===== src/rtl/uart_tx_if.sv =====
// Read-side link from a first-word-fall-through FIFO to uart_tx.
// master: the transmitter that pops words. slave: the FIFO that supplies them.
interface uart_tx_if #(
    parameter int unsigned DATA_WIDTH = 8
);
    logic                  fifo_empty;
    logic [DATA_WIDTH-1:0] fifo_data;
    logic                  fifo_ren;

    modport master (
        input  fifo_empty,
        input  fifo_data,
        output fifo_ren
    );

    modport slave (
        output fifo_empty,
        output fifo_data,
        input  fifo_ren
    );
endinterface


===== src/rtl/uart_tx.sv =====
// UART transmitter fed from a FWFT FIFO: start bit, DATA_WIDTH bits LSB first, stop bit.
// Define UART_TX_PARITY_EN to insert an even-parity bit between the data and stop bits.
module uart_tx #(
    parameter int unsigned DATA_WIDTH   = 8,
    parameter int unsigned CLKS_PER_BIT = 16
) (
    input  logic      r_clk,
    input  logic      r_rst,
    uart_tx_if.master fifo,
    output logic      tx,
    output logic      tx_busy
);
    localparam int unsigned BAUD_W = $clog2(CLKS_PER_BIT);
    localparam int unsigned BIT_W  = $clog2(DATA_WIDTH + 1);

    localparam logic [BAUD_W-1:0] BAUD_MAX = BAUD_W'(CLKS_PER_BIT - 1);
    localparam logic [BIT_W-1:0]  BIT_LAST = BIT_W'(DATA_WIDTH - 1);

`ifdef UART_TX_PARITY_EN
    typedef enum logic [2:0] {StIdle, StStart, StData, StParity, StStop} state_e;
`else
    typedef enum logic [1:0] {StIdle, StStart, StData, StStop} state_e;
`endif

    state_e                state_q, state_d;
    logic [BAUD_W-1:0]     baud_q, baud_d;
    logic [BIT_W-1:0]      bit_q, bit_d;
    logic [DATA_WIDTH-1:0] shift_q, shift_d;
    logic [DATA_WIDTH-1:0] shift_nxt;
    logic                  tx_q, tx_d;
    logic                  busy_q, busy_d;
    logic                  pop;
    logic                  baud_end;
`ifdef UART_TX_PARITY_EN
    logic                  parity_q, parity_d;
`endif

    // Pop strobe is combinational so the word is consumed in the cycle it is seen.
    assign pop           = (state_q == StIdle) && !fifo.fifo_empty && !r_rst;
    assign fifo.fifo_ren = pop;
    assign baud_end      = (baud_q == BAUD_MAX);
    assign shift_nxt     = shift_q >> 1;

    always_comb begin
        state_d  = state_q;
        baud_d   = baud_q;
        bit_d    = bit_q;
        shift_d  = shift_q;
        tx_d     = tx_q;
        busy_d   = busy_q;
`ifdef UART_TX_PARITY_EN
        parity_d = parity_q;
`endif
        unique case (state_q)
            StIdle: begin
                if (pop) begin
                    shift_d  = fifo.fifo_data;
                    baud_d   = '0;
                    bit_d    = '0;
                    tx_d     = 1'b0;
                    busy_d   = 1'b1;
                    state_d  = StStart;
`ifdef UART_TX_PARITY_EN
                    parity_d = ^fifo.fifo_data;
`endif
                end
            end
            StStart: begin
                if (baud_end) begin
                    baud_d  = '0;
                    tx_d    = shift_q[0];
                    state_d = StData;
                end else begin
                    baud_d = baud_q + BAUD_W'(1);
                end
            end
            StData: begin
                if (baud_end) begin
                    baud_d  = '0;
                    shift_d = shift_nxt;
                    if (bit_q == BIT_LAST) begin
                        bit_d   = '0;
`ifdef UART_TX_PARITY_EN
                        tx_d    = parity_q;
                        state_d = StParity;
`else
                        tx_d    = 1'b1;
                        state_d = StStop;
`endif
                    end else begin
                        bit_d = bit_q + BIT_W'(1);
                        tx_d  = shift_nxt[0];
                    end
                end else begin
                    baud_d = baud_q + BAUD_W'(1);
                end
            end
`ifdef UART_TX_PARITY_EN
            StParity: begin
                if (baud_end) begin
                    baud_d  = '0;
                    tx_d    = 1'b1;
                    state_d = StStop;
                end else begin
                    baud_d = baud_q + BAUD_W'(1);
                end
            end
`endif
            StStop: begin
                if (baud_end) begin
                    baud_d  = '0;
                    tx_d    = 1'b1;
                    busy_d  = 1'b0;
                    state_d = StIdle;
                end else begin
                    baud_d = baud_q + BAUD_W'(1);
                end
            end
            default: begin
                state_d = StIdle;
                tx_d    = 1'b1;
                busy_d  = 1'b0;
            end
        endcase
    end

    always_ff @(posedge r_clk) begin
        if (r_rst) begin
            state_q  <= StIdle;
            baud_q   <= '0;
            bit_q    <= '0;
            shift_q  <= '0;
            tx_q     <= 1'b1;
            busy_q   <= 1'b0;
`ifdef UART_TX_PARITY_EN
            parity_q <= 1'b0;
`endif
        end else begin
            state_q  <= state_d;
            baud_q   <= baud_d;
            bit_q    <= bit_d;
            shift_q  <= shift_d;
            tx_q     <= tx_d;
            busy_q   <= busy_d;
`ifdef UART_TX_PARITY_EN
            parity_q <= parity_d;
`endif
        end
    end

    assign tx      = tx_q;
    assign tx_busy = busy_q;
endmodule


===== src/flat_wrapper.sv =====
// flat-port wrapper written by rule: the top's interface ports become plain ports
module uart_tx_flat 
#(
    parameter int unsigned DATA_WIDTH   = 8,
    parameter int unsigned CLKS_PER_BIT = 16
)
  (r_clk, r_rst, tx, tx_busy, fifo_fifo_empty, fifo_fifo_data, fifo_fifo_ren);
  uart_tx_if #(.DATA_WIDTH(DATA_WIDTH)) fifo_i ();
  input  logic r_clk;
  input  logic r_rst;
  output logic tx;
  output logic tx_busy;
  input wire logic [$bits(fifo_i.fifo_empty)-1:0] fifo_fifo_empty;
  input wire logic [$bits(fifo_i.fifo_data)-1:0] fifo_fifo_data;
  output wire logic [$bits(fifo_i.fifo_ren)-1:0] fifo_fifo_ren;
  assign fifo_i.fifo_empty = fifo_fifo_empty;
  assign fifo_i.fifo_data = fifo_fifo_data;
  assign fifo_fifo_ren = fifo_i.fifo_ren;
  uart_tx #(.DATA_WIDTH(DATA_WIDTH), .CLKS_PER_BIT(CLKS_PER_BIT)) u_core (.r_clk(r_clk), .r_rst(r_rst), .fifo(fifo_i), .tx(tx), .tx_busy(tx_busy));
endmodule

===== config.mk =====
export PLATFORM = ihp-sg13g2
export DESIGN_NAME = uart_tx_flat
export DESIGN_NICKNAME = d
export VERILOG_FILES = /design/src/rtl/uart_tx_if.sv /design/src/rtl/uart_tx.sv /design/src/flat_wrapper.sv
export SDC_FILE = /design/constraint.sdc
export NUM_CORES = 1
export LEC_CHECK = 0
export BUFFER_PORTS_ARGS = -buffer_cell sg13g2_buf_2
export CAP_MARGIN = 20
export CORE_MARGIN = 25
export CORE_UTILIZATION = 50
export CTS_BUF_LIST = sg13g2_buf_4
export CTS_CLUSTER_SIZE = 8
export DETAILED_ROUTE_END_ITERATION = 8
export GPL_TIMING_DRIVEN = 0
export PLACE_DENSITY = 0.74
export SLEW_MARGIN = 20
export SYNTH_ARGS = -nofsm -noshare
export SYNTH_HDL_FRONTEND = slang
export SYNTH_SLANG_ARGS = --single-unit

===== constraint.sdc =====
create_clock -name r_clk -period 0.88 [get_ports r_clk]
set_input_delay 0.132 -clock r_clk [delete_from_list [all_inputs] [get_ports r_clk]]
set_output_delay 0.132 -clock r_clk [all_outputs]
set_load 0.005 [all_outputs]

==> summary.md, run 1 <==
| Metric | Value |
|---|---|
| Syn_area_per_cell | `about 17 sq um` |
| Post-Syn Instances | `between 100 and 150` |
| Reg2reg end | `u_core.shift_q[4]` |
| Crit. End Element | `register` |
| Final instance area | `2983 sq um` |
| Largest cells by area after synthesis | `dfrbpq_1 48%, a221oi_1 6.4%, nor2_1 4.3%` |
| Multiplexer share of the synthesized area | `around 2.7%` |
| LEAKAGE | `around 83 nW` |
| Worst R2R Path Depth | `8` |
| Register bit total from synthesis | `20` |
| Row Count | `16` |
| Share of cells above drive strength 1 | `between 20 and 30%` |
| Final wirelength | `4898 um` |
| Simple-gate share of the synthesized area | `a little over a quarter` |
| PnR worst setup slack | `-0.3359 ns` |
| Area grow syn2layout | `46.13%` |
| ANT nets after route | `0` |
| Max FO, Critical Path | `8` |
| Startpoint types | `register` |
| CP required | `roughly 0.95 ns` |
| HPWL Detailed | `approximately 2700 um` |
| Uppermost layer routed | `Metal5` |
| Metal3 WL | `about 1800 um` |
| Worst slew margin | `between 90% and 100%` |
| Library cells used by synthesis | `30` |
| CTS clk-pin slew, worst paths | `roughly 0.050 ns` |
| Final non-filler cell total | `201` |
| Worst hold endpoint | `u_core.shift_q[7]` |
| Status | `finished, violations left` |
| Setup violations, final | `20` |
| Seq/Total Area, Yosys | `48.00%` |
| Via/cell ratio | `about 6.0` |
| Initial Utilization | `a little over half` |
| Sink Count | `20` |
| Placed cell area | `2379 sq um` |
| RSZ-0062 raised after global routing | `true` |
| Setup TNS | `-4.343 ns` |
| First-iteration detailed-routing DRC count | `100` |
| Worst-Margin Slew | `between 0.2 and 0.25 ns` |
| Xor/xnor share of the synthesized area | `1.422%` |
| WHS Path Cells | `3` |
| Commonest non-fill, non-tap cells in the layout | `25 x buf_1, 20 x tiehi, 18 x buf_2` |
| Setup CP Type | `reg -> reg` |
| Worst min-delay path startpoint | `fifo_fifo_data[7]` |
| All-Layer GR Usage | `between 4 and 5%` |
| Reg2Reg Setup Slack | `-0.34 ns` |
| # IOs | `14` |
| DR pass1 iterations | `4` |
| Synthesized area | `~2000 sq um` |
| Main combinational cell family by area after synthesis | `simple AND/OR/NAND/NOR gates` |
| Peak supply drop | `approximately 0.0042 V` |
| Die Y | `~110 um` |
| Synth Flop Type | `dfrbpq_1` |
| Core area | `about 3800 sq um` |
| Worst R2R Start | `u_core.state_q[1]` |
| Placed insts | `between 150 and 200` |
| Worst skew pair latency | `0.19 ns` |
| Crit path DAT | `about 1.3 ns` |
| Routability congestion estimate | `roughly 0.50` |
| Hold WS | `roughly 0.12 ns` |
| Max-fanout violation count | `0` |
| DR DRC count | `0` |
| CTS buffer count | `5` |
| Tap Count | `0` |
| Synth area leader | `dfrbpq_1` |
| Maximum clock frequency | `slightly above 800 MHz` |
| Fin Clk Skew | `between 0.005 and 0.006 ns` |
| CTS tree | `done` |
| Die area | `12970 sq um` |
| Power Density | `between 600 and 700 nW/um^2` |
| CTS Buffer Depth | `2` |
| Hold Crit Class | `in -> reg` |
| Pre-CTS setup slack | `-0.4996 ns` |
| Largest net degree at the start of global routing | `9` |
| Hold Vio Cnt, Final | `0` |
| Vias in the first global route | `between 1000 and 1500` |
| Fin nets | `between 200 and 250` |
| Maxcap violations | `0` |
| # H-tree levels | `2` |
| Crit share post-route | `138.2%` |
| Compound-cell area share of the yosys netlist | `between 10% and 20%` |
| Commonest non-fill, non-tap cell in the layout | `buf_1` |
| WL/cell | `about 24 um` |
| CTS root buf | `buf_4` |
| First-pass GRT wire length | `6789 um` |
| Metal2 WL | `between 2000 and 3000 um` |
| Max-slew violations | `0` |
| N_diodes | `0` |
| WL Metal4 | `between 300 and 400 um` |
| IO Port Bufs | `13` |
| Final Critical Period | `about 1.2 ns` |
| Ys Warns | `1` |
| Vias | `approximately 1200` |
| Failing checks | `negative setup slack` |
| Layout fillers | `~140` |
| Initial antenna violation count | `0` |
| Die Width | `roughly 110 um` |
| Total gr overflow | `0` |
| Synth top area share | `48.00%` |
report_power, final:
part	switching [mW]	internal [mW]
sequential	0.0163	1.27
clock	0.220	0.219
combinational	0.0985	0.118
total	0.335	1.61
synthesized netlist by cell type, types with 2 or more instances:
library cell / instances
a221oi_1: 9
buf_2: 2
or2_1: 4
and2_1: 8
nor3_1: 4
a21oi_1: 9
buf_1: 2
a21o_1: 3
dfrbpq_1: 20
mux2_1: 3
nand2b_1: 5
nor2_1: 12
nand2_1: 2
nand3_1: 9
nor3_2: 4
o21ai_1: 7
buf_8: 2
inv_1: 5
worst max-delay path, stage by stage (launching register included):
cell and delay (ns):
dfrbpq_2 0.20, buf_8 0.07, buf_16 0.06, nand3b_1 0.11, buf_1 0.11, or2_1 0.14, buf_8 0.10, a221oi_1 0.20
nor3_2 0.09
sequential cells by signal, indices dropped and copies added, names as in the netlist:
signal and cells:
u_core.tx_busy 1, u_core.shift_q 8, u_core.tx 1, u_core.baud_q 4, u_core.state_q 2, u_core.bit_q 4
what timing repair did:
action	in CTS	in global routing
pin swaps	21	11
setup buffers	25	9
hold endpoints to repair	0	0
hold buffers	0	0
setup endpoints to repair	19	21
resized for setup	36	14
how the worst max path moves through the flow:
stage	start	slack, ns	cells after the start	end
after global routing	u_core.state_q[1]	-0.41	8	u_core.shift_q[4]
after detailed placement	u_core.state_q[1]	-0.50	8	u_core.bit_q[2]
final	u_core.state_q[1]	-0.34	8	u_core.shift_q[4]
after floorplan	u_core.state_q[0]	-0.04	6	u_core.bit_q[2]
after global placement	u_core.baud_q[2]	-0.15	5	u_core.bit_q[2]
after CTS	u_core.state_q[1]	-0.23	9	u_core.bit_q[2]
stage by stage:
step	utilization [%]	total power [mW]
floorplan	-	1.386
global placement	60.37	1.426
detailed placement	62.07	1.437
CTS	73.48	1.904
global route	77.84	2.004
finish	77.84	1.942
cell families after synthesis:
group | count (synthesis)
AND/OR/NAND/NOR | 56
buffers and inverters | 12
XOR/XNOR | 2
flip-flops | 20
multiplexers | 3
AO/OA/AOI/OAI | 28
other | 1
layout make-up:
cell class / instances / area, sq um / area share (%)
tie cells: 20 / 145.2 / 4.866
flip-flops and latches: 20 / 987.0 / 33.09
inverters: 5 / 39.92 / 1.338
clock inverters: 3 / 16.33 / 0.5474
plain buffers: 5 / 61.69 / 2.068
repair buffers: 54 / 694.9 / 23.30
clock buffers: 5 / 72.58 / 2.433
multi-input cells: 89 / 965.3 / 32.36
metal layers:
layer,GRT usage (%),vias up
Metal1,-,589
Metal2,13.71,553
Metal3,6.505,68
Metal4,0.1121,4
Metal5,0,-
Power figures use the tool's default switching activity.
==> run 2, diff against run 1 <==
CORE_UTILIZATION = 53   (was 50)
PLACE_DENSITY = 0.78   (was 0.74)
==> run 2 against run 1 <==
  * The flow still finishes with violations (negative setup slack)
  * Sequential power barely moved
  * Clock skew up 0.00062 ns
  * Non-clock buffer count fell by 2
  * Clock power fell by 3%
  * Sequential cell count stayed put
  * Global-route usage decreased by 0.064 points
==> summary.md, run 2 (synthesis gave the netlist of run 1 again) <==
| Metric | Value |
|---|---|
| Status | `finished, violations left` |
| Failing checks | `negative setup slack` |
| Clock share of power | `22.1% (-0.6 points)` |
| HPWL Detailed | `2727 um (-0.18%)` |
| Worst path top cell family by delay | `simple AND/OR/NAND/NOR gates` |
| Maximum clock frequency | `875.4 MHz (+6.4%)` |
| Vias | `1143 (-5.8%)` |
| Sw Share | `16.68% (-0.58 points)` |
| Comb pwr share | `11.0% (-0.2 points)` |
| Total gr overflow | `0 (unchanged)` |
| CP Capture Point | `u_core.shift_q[1]` |
| Worst slew margin | `90.42% (-0.94 points)` |
| Layout fillers | `150 (+4.9%)` |
| Sequential cell area | `987.0 sq um (unchanged)` |
| Die Width | `112.1 um (-1.6%)` |
| Via/cell ratio | `5.744 (-4.9%)` |
| Slowest stage delay, CP | `0.21 ns (about the same)` |
| Worst-Margin Slew | `0.2402 ns (+0.02348 ns)` |
| First-pass GRT wire length | `6645 um (-2.1%)` |
| Commonest non-fill, non-tap cells in the layout | `26 x buf_1, 20 x tiehi, 17 x buf_2` |
| Setup CP Type | `reg -> reg` |
| Vias in the first global route | `1119 (+4.3%)` |
| PnR worst setup slack | `-0.2624 ns (+0.07354 ns)` |
| Metal3 WL | `1677 um (-4.9%)` |
| Peak supply drop | `0.005424 V (+29%)` |
| Worst skew pair latency | `0.19 ns (about the same)` |
| Setup TNS | `-3.399 ns (+0.9440 ns)` |
| CTS root buf | `buf_4` |
| Max-slew violations | `0 (unchanged)` |
| DR DRC count | `0 (unchanged)` |
| Seq pwr share | `66.9% (+0.7 points)` |
| CP Cell Sequence | `buf_8 > buf_16 > nand3b_1 > or2_1 > buf_8 > a221oi_1 > nor3_2` |
| Critical Path Most Common Cell | `buf_8` |
| Hold Vio Cnt, Final | `0 (unchanged)` |
| Largest net degree at the start of global routing | `9 (unchanged)` |
| Reg2Reg Setup Slack | `-0.26 ns (+0.07 ns)` |
| Startpoint types | `register` |
| Fin Clk Skew | `0.006094 ns (+0.0006165 ns)` |
| CTS buffer count | `5 (unchanged)` |
| RSZ-0062 raised after global routing | `true` |
| Placed cell area | `2379 sq um (unchanged)` |
| CTS clk-pin slew, worst paths | `0.04 ns (about the same)` |
| Post-CTS Hold Buffers | `0 (unchanged)` |
| IO Port Bufs | `13 (unchanged)` |
| Power Density | `644.8 nW/um^2 (-0.94%)` |
| Initial antenna violation count | `0 (unchanged)` |
| Area taken by multi-input logic gates | `990.7 sq um (+2.6%)` |
| CTS Buffer Depth | `2 (unchanged)` |
| Tap Count | `0 (unchanged)` |
| Int Power | `1.601 mW (-0.31%)` |
| Final total power | `1.922 mW (-1.0%)` |
| Crit share post-route | `129.8% (-8.4 points)` |
| Max FFs per register | `8 (unchanged)` |
| Routability congestion estimate | `0.4784 (-4.7%)` |
| Sink Count | `20 (unchanged)` |
| Placed insts | `163 (unchanged)` |
| Worst R2R Path Depth | `7 (-1)` |
| Max FO, Critical Path | `7 (-1)` |
| Hold Crit Class | `in -> reg` |
| N_diodes | `0 (unchanged)` |
| Slowest stage cell on the critical path | `a221oi_1` |
| WL/cell | `23.37 um (-4.1%)` |
| Crit. path cell count | `7 (-1)` |
| Core Util, Final | `80.22% (+2.4 points)` |
| Final Critical Period | `1.142 ns (-0.07354 ns)` |
| CP required | `0.94 ns (about the same)` |
| Die Y | `112.1 um (-1.6%)` |
| Maxcap violations | `0 (unchanged)` |
| WL Metal4 | `161 um (-57%)` |
| Reg2reg end | `u_core.shift_q[1]` |
| Worst R2R Start | `u_core.state_q[1]` |
| WP buf/inv | `3 (-1)` |
| Crit path DAT | `1.21 ns (-0.08 ns)` |
| Metal2 WL | `2791 um (+1.6%)` |
| Top reg by flops | `u_core.shift_q` |
| Crit. End Element | `register` |
| Setup violations, final | `19 (-5.0%)` |
| Share of cells above drive strength 1 | `30.15% (+2.3 points)` |
| LEAKAGE | `70.74 nW (-15%)` |
| ANT nets after route | `0 (unchanged)` |
| Top flop regs | `u_core.shift_q: 8 flops, u_core.baud_q: 4 flops, u_core.bit_q: 4 flops` |
| Commonest non-fill, non-tap cell in the layout | `buf_1` |
| Area grow syn2layout | `46.04% (about the same)` |
| Die area | `12560 sq um (-3.2%)` |
| Final instance area | `2981 sq um (about the same)` |
| First-iteration detailed-routing DRC count | `69 (-31%)` |
| Final non-filler cell total | `199 (-1.0%)` |
| # IOs | `14 (unchanged)` |
| All-Layer GR Usage | `4.799% (-0.064 points)` |
| Row Count | `16 (unchanged)` |
| Fin nets | `209 (-0.95%)` |
| DR pass1 iterations | `4 (unchanged)` |
| Switch Pwr | `0.3207 mW (-4.3%)` |
| Core area | `3716 sq um (-3.0%)` |
| # H-tree levels | `2 (unchanged)` |
| Initial Utilization | `54.93% (+1.7 points)` |
| CTS tree | `done` |
| Max-fanout violation count | `0 (unchanged)` |
| Final wirelength | `4651 um (-5.0%)` |
| CP startpoint | `u_core.state_q[1]` |
-- run 2: per-stage QoR --
| step | worst slack [ns] | hold WS (ns) |
|---|---|---|
| floorplan | -0.04130 | 0.2378 |
| global placement | -0.1483 | 0.2639 |
| detailed placement | -0.5205 | 0.2744 |
| CTS | -0.2190 | 0.1143 |
| global route | -0.3175 | 0.1056 |
| finish | -0.2624 | 0.1116 |
-- run 2: layer usage --
layer	up-vias	part of all wire [%]	global-route usage, %
Metal1	582	-	-
Metal2	518	60	13.54
Metal3	41	36	6.524
Metal4	2	3.5	0
Metal5	-	0.43	0
-- run 2: worst reg2reg max path, delay by kind of cell (launching register included) --
kind / cells / stage delay (ns)
and+or+nand+nor: 3 / 0.36
DFF: 1 / 0.20
buffers and inverters: 3 / 0.24
AOI/OAI and AO/OA: 1 / 0.21
-- run 2: how the worst min path moves through the flow --
stage                            from                 to  cells after the start
finish              fifo_fifo_data[7]  u_core.shift_q[7]                      3
global route        fifo_fifo_data[7]  u_core.shift_q[7]                      3
CTS                 fifo_fifo_data[7]  u_core.shift_q[7]                      3
detailed placement    u_core.bit_q[3]    u_core.bit_q[3]                      2
global placement      u_core.bit_q[3]    u_core.bit_q[3]                      2
floorplan           fifo_fifo_data[7]  u_core.shift_q[7]                      2
-- run 2: layout make-up --
type | instances | share of cell area, %
Sequential cell | 20 | 33.11
Inverter | 5 | 1.339
Clock inverter | 3 | 0.5478
Multi-Input combinational cell | 89 | 33.23
Tie cell | 20 | 4.869
Buffer | 5 | 2.556
Clock buffer | 5 | 2.435
Timing Repair Buffer | 52 | 21.91
-- run 2: power groups by stage --
| stage | combinational (mW) | clock, mW | sequential, mW |
|---|---|---|---|
| global placement | 0.130 | 0 | 1.29 |
| global route | 0.228 | 0.492 | 1.29 |
| detailed placement | 0.140 | 0 | 1.30 |
| finish | 0.211 | 0.425 | 1.29 |
| CTS | 0.165 | 0.436 | 1.28 |
| floorplan | 0.0930 | 0 | 1.29 |
-- run 2: timing repair --
| item | CTS | global route |
|---|---|---|
| resized for setup | 36 | 18 |
| setup buffers | 13 | 18 |
| pin swaps | 19 | 19 |
| setup endpoints to repair | 19 | 21 |
